===== config.mk =====
export PLATFORM = ihp-sg13g2
export DESIGN_NAME = i2s_frontend
export DESIGN_NICKNAME = d
export VERILOG_FILES = /design/src/rtl/i2s_frontend.sv
export SDC_FILE = /design/constraint.sdc
export NUM_CORES = 1
export LEC_CHECK = 0
export BUFFER_PORTS_ARGS = -buffer_cell sg13g2_buf_4
export CORE_MARGIN = 20
export CORE_UTILIZATION = 55
export DETAILED_ROUTE_END_ITERATION = 10
export GPL_TIMING_DRIVEN = 0
export PLACE_DENSITY = 0.78
export SETUP_SLACK_MARGIN = 0.4
export SLEW_MARGIN = 20
export SYNTH_ARGS = -nofsm -noshare
export SYNTH_HDL_FRONTEND = slang
export SYNTH_SLANG_ARGS = --single-unit

===== constraint.sdc =====
create_clock -name clk -period 3.5 [get_ports clk]
set_clock_uncertainty 0.1 [all_clocks]
set_input_delay 0.7 -clock clk [delete_from_list [all_inputs] [get_ports clk]]
set_output_delay 0.7 -clock clk [all_outputs]
set_load 0.02 [all_outputs]

===== src/rtl/i2s_frontend.sv =====
// i2s_frontend: I2S ADC left-word deserialiser and DAC serialiser, oversampled in the clk domain
// Ports: clk/reset (sync, active-high); bclk, lrclk, sdin raw I2S pins; sdout DAC data;
//        in_sample/sample_valid received left word; out_sample/engine_ready engine result;
//        overrun/overrun_count missed-ready flags; short_slot truncated left slot; locked framing seen
module i2s_frontend #(
   parameter int data_width = 16,
   parameter int slot_width = 32
) (
   input  logic                  clk,
   input  logic                  reset,
   input  logic                  bclk,
   input  logic                  lrclk,
   input  logic                  sdin,
   output logic                  sdout,
   output logic [data_width-1:0] in_sample,
   output logic                  sample_valid,
   input  logic [data_width-1:0] out_sample,
   input  logic                  engine_ready,
   output logic                  overrun,
   output logic [7:0]            overrun_count,
   output logic                  short_slot,
   output logic                  locked
);
   localparam logic [5:0] dw_idx = 6'(data_width);
   logic [2:0] bclk_p;
   logic [1:0] lr_p, sd_p;
   logic rise, fall, lr, sd, rx_edge, in_left, take, cap, short_hit;
   logic lr_prev_rx, lr_prev_tx, primed, ready_d;
   logic [5:0] rx_idx, rx_idx_n;
   logic [data_width-1:0] rx_shift, tx_hold;
   logic [slot_width-1:0] tx_shift;
   // primed: the first rise after reset only records lrclk, so a partial slot is never mistaken for framing
   always_comb begin
      rise = bclk_p[1] & ~bclk_p[2];
      fall = ~bclk_p[1] & bclk_p[2];
      lr = lr_p[1];
      sd = sd_p[1];
      rx_edge = lr != lr_prev_rx;
      rx_idx_n = rx_edge ? 6'd0 : (rx_idx == 6'd63 ? rx_idx : rx_idx + 6'd1);
      in_left = rise & primed & ~lr & ~rx_edge;
      take = in_left & (rx_idx_n >= 6'd1) & (rx_idx_n <= dw_idx);
      cap = in_left & (rx_idx_n == dw_idx) & locked;
      short_hit = rise & primed & rx_edge & lr & locked & (rx_idx < dw_idx);
   end
   always_ff @(posedge clk) begin
      if (reset) begin
         bclk_p <= '0;
         lr_p <= '0;
         sd_p <= '0;
         sdout <= 1'b0;
         in_sample <= '0;
         sample_valid <= 1'b0;
         overrun <= 1'b0;
         overrun_count <= '0;
         short_slot <= 1'b0;
         locked <= 1'b0;
         lr_prev_rx <= 1'b1;
         lr_prev_tx <= 1'b1;
         primed <= 1'b0;
         ready_d <= 1'b1;
         rx_idx <= 6'd63;
         rx_shift <= '0;
         tx_hold <= '0;
         tx_shift <= '0;
      end else begin
         bclk_p <= {bclk_p[1:0], bclk};
         lr_p <= {lr_p[0], lrclk};
         sd_p <= {sd_p[0], sdin};
         sample_valid <= cap;
         overrun <= cap & ~engine_ready;
         short_slot <= short_hit;
         if (cap) in_sample <= {rx_shift[data_width-2:0], sd};
         if (cap & ~engine_ready & (overrun_count != 8'hff)) overrun_count <= overrun_count + 8'd1;
         if (take) rx_shift <= {rx_shift[data_width-2:0], sd};
         if (rise) begin
            lr_prev_rx <= lr;
            primed <= 1'b1;
            rx_idx <= primed ? rx_idx_n : 6'd63;
            if (primed & rx_edge) locked <= 1'b1;
         end
         ready_d <= engine_ready;
         if (engine_ready & ~ready_d) tx_hold <= out_sample;
         if (fall) begin
            lr_prev_tx <= lr;
            if (lr != lr_prev_tx) begin
               tx_shift <= {tx_hold, {(slot_width - data_width){1'b0}}};
               sdout <= 1'b0;
            end else begin
               sdout <= tx_shift[slot_width-1];
               tx_shift <= tx_shift << 1;
            end
         end
      end
   end
endmodule


==> summary.txt <==
Outcome
  – Status: complete, but fails checks
  – Failing checks: fanout limit

Global route
  – GRT Residual Overflow: 0
  – GR peak layer: Metal2
  – Vias in the first global route: 3480
  – Total GRT Usage: 0.07794
  – Metal3 Resource Use GR: 0.1111
  – Pin count of the biggest net entering global routing: 17
  – Grt Metal2 use: 0.2124
  – First-pass GRT wire length: 21.91 mm
  – GR Util Metal4: 0.0003749
  – Initial antenna violation count: 0

Final layout
  – Fillers: 640
  – P&R area growth vs syn: 25.79%
  – Multi-input logic area: 2771 um2
  – Nets: 642
  – ANT cells: 0
  – Register Area: 4556 um2
  – Share of cells above drive strength 1: 0.1224
  – Non-Filler Instances: 621
  – Final Instance Area: 9531 um2

Power
  – PwrDens: 224.1 nW/um2
  – Maximum vdd drop: 0.002760 V
  – Sw Share: 0.1450
  – LEAKAGE: 280.6 nW
  – Cell-internal power: 1.826 mW
  – Comb power frac: 0.038
  – Psw: 0.3097 mW
  – Clock power frac: 0.282
  – Flop pwr share: 0.679
  – Power consumption: 2.136 mW

Setup path
  – RR Endpoint: in_sample[7]
  – Cell family with most CP delay: simple AND/OR/NAND/NOR gates
  – Maximum net fanout on the critical path: 8
  – FF-to-FF path depth: 9
  – CP max-delay cell: nand4_1
  – CP Class: flip-flop to flip-flop
  – Cell Chain, Critical Path: nor2b_2 > nand4_1 > or2_2 > buf_2 > buf_1 > buf_2 > buf_1 > nand2_1 > a21oi_1
  – Critical path launch point type: flip-flop
  – CP endpoint kind: flip-flop
  – FF-to-FF setup slack: 1.70 ns
  – CP bufs+invs: 4
  – CP required: 3.61 ns
  – Crit path DAT: 1.91 ns
  – CP max stage delay: 0.30 ns
  – Worst R2R Start: bclk_p[1]

Timing
  – Final-report setup violation count: 0
  – Fin. Hold Viols: 0
  – Peak Freq: 0.5551 GHz
  – Fin. max-slew vios: 0
  – Max-fanout violation count: 1
  – Fin crit share: 0.5147
  – Fin worst setup slack: 1.699 ns
  – Slew Limit Headroom: 0.8620
  – Post-route setup TNS: 0 ns
  – Final min period: 1.801 ns
  – RSZ-0062 raised after global routing: no
  – Worst slew pin tran: 0.3461 ns

Drt
  – Vias: 3300
  – Drt total wl: 13.14 mm
  – Residual DRC count: 0
  – Via density per instance: 5.314
  – Drt initial violations: 139
  – Routed Antenna Nets: 0
  – Wire per inst: 21.17 um
  – Drt first pass iters: 4

Placement
  – Pre-CTS setup slack: 1.623 ns
  – GP Congestion: 0.4910
  – DP Cell Count: 601
  – PortBufs: 49
  – Placed cell areas: 9123 um2
  – Post-DP HPWL: 10.34 mm

Clocking
  – Cts-stage hold buffer count: 0
  – Reg clk slew, reported paths: 0.04 ns
  – Clock sinks: 93
  – Gates resized, CTS repair: 0
  – Root Buffer: buf_4
  – Postcts setup bufs: 0
  – # H-tree levels: 4
  – Clock buffer depth: 2
  – Skew-Pair Late Insertion Delay: 0.33 ns
  – CTS tree: done
  – CTS Buf Count: 17

Synth
  – Mapped Cells: 437
  – #FFs+latches synth: 93
  – Syn Std Cell Area: 7577 um2
  – Syn. warnings: 1
  – Sequential fraction of the synthesis area: 0.6013
  – Library cells used by synthesis: 28
  – Syn Area/Cell: 17.34 um2

Hold path
  – Hold Crit Class: flip-flop to flip-flop
  – Worst Hold Depth: 1
  – Hold endpoint: lr_p[1]
  – HP Start: lr_p[0]

Die
  – Die X: 157.4 um
  – # rows: 30
  – Core area: 13280 um2
  – TAP cells: 0
  – Top-level port count: 51
  – Starting density of the core: 0.5705
  – DIE HEIGHT: 157.4 um
  – Die area: 24770 um2

Run
  – Max Cap Viol: 0
## per-layer routing
metal,share of wire,wire [um]
Metal2,0.59,7693
Metal3,0.39,5139
Metal4,0.022,294
Metal5,0.0012,16
## sequential cells by signal, summed over array words and instances (netlist names), 2 cells and up
register and count:
bclk_p 3, in_sample 16, lr_p 2, overrun_count 8, rx_idx 6, rx_shift 15
sd_p 2, tx_hold 16, tx_shift 16
## worst register-to-register path: cells and delay by family, from the launching register on
family | cells | stage delay, ns
AOI/OAI and AO/OA | 1 | 0.07
and+or+nand+nor | 4 | 0.79
buffers and inverters | 4 | 0.50
DFF | 1 | 0.22
## power by group through the flow
stage,sequential (mW),combinational [mW],clock (mW)
floorplan,1.46,0.0511,0
global placement,1.47,0.0741,0
detailed placement,1.47,0.0802,0
CTS,1.45,0.0806,0.615
global route,1.45,0.0933,0.655
finish,1.45,0.0820,0.603
## kinds of logic (layout without fill, tap and decap cells)
kind of cell              count (synthesis)  in the layout  synth area share
and+or+nand+nor                         214            214            0.2294
DFF                                      93             93            0.6013
AOI/OAI and AO/OA                        77             77           0.09219
buffers and inverters                    33            125           0.03209
muxes                                    16             16           0.03831
xor gates and xnor gates                  3              3          0.005747
other                                     1             93         0.0009579
## final cells by class
cell class | count | share of cell area
Timing Repair Buffer | 72 | 0.09214
Tie cell | 93 | 0.07082
Buffer | 27 | 0.02208
Sequential cell | 93 | 0.4780
Multi-Input combinational cell | 310 | 0.2907
Inverter | 6 | 0.003427
Clock buffer | 17 | 0.04112
Clock inverter | 3 | 0.001713
## synth_stat cells (all sizes together)
library cell	number	share of area
or2	3	0.0038
nor2	43	0.042
nor3	21	0.027
mux2	16	0.038
nor4	1	0.0014
o21ai	13	0.016
and2	1	0.0012
nand2b	5	0.0060
nand3b	2	0.0034
dfrbpq	93	0.60
or3	4	0.0067
and4	1	0.0019
nor2b	13	0.016
nand3	6	0.0072
a21oi	64	0.077
inv	6	0.0043
tiehi	1	0.00096
nand4	6	0.0086
nand2	107	0.10
buf	27	0.028
or4	1	0.0019
xnor2	3	0.0057
## cell usage in the layout (no fill, tap or decap)
cell type,instances
xnor2_1,3
o21ai_1,13
nand3b_1,2
buf_8,16
and2_1,1
nor3_2,2
buf_4,51
mux2_1,16
dfrbpq_1,93
a21oi_1,64
or2_1,2
inv_1,9
tiehi,93
nand2_1,107
buf_2,4
nand3_1,6
nor2b_2,1
nand4_1,6
nand2b_1,5
nor2b_1,12
and4_1,1
nor2_1,42
buf_1,45
or4_1,1
or3_1,4
nor2_2,1
or2_2,1
nor4_1,1
nor3_1,19
## stage by stage
stage | hold WS, ns | utilization
after floorplan | 0.1464 | -
after global placement | 0.1488 | 0.6743
after detailed placement | 0.1566 | 0.6869
after CTS | 0.1677 | 0.7176
after global routing | 0.1755 | 0.7176
final | 0.1662 | 0.7176
## worst max-delay path by stage
stage | start | endpoint | slack (ns) | depth (start not counted)
final | bclk_p[1] | in_sample[7] | 1.70 | 9
after global routing | bclk_p[1] | in_sample[7] | 1.56 | 9
after CTS | bclk_p[1] | in_sample[7] | 1.68 | 9
after detailed placement | engine_ready | tx_hold[14] | 1.62 | 6
after global placement | engine_ready | tx_hold[13] | 1.74 | 5
after floorplan | engine_ready | overrun_count[5] | 2.05 | 4
(Power assumes the default switching activity.)
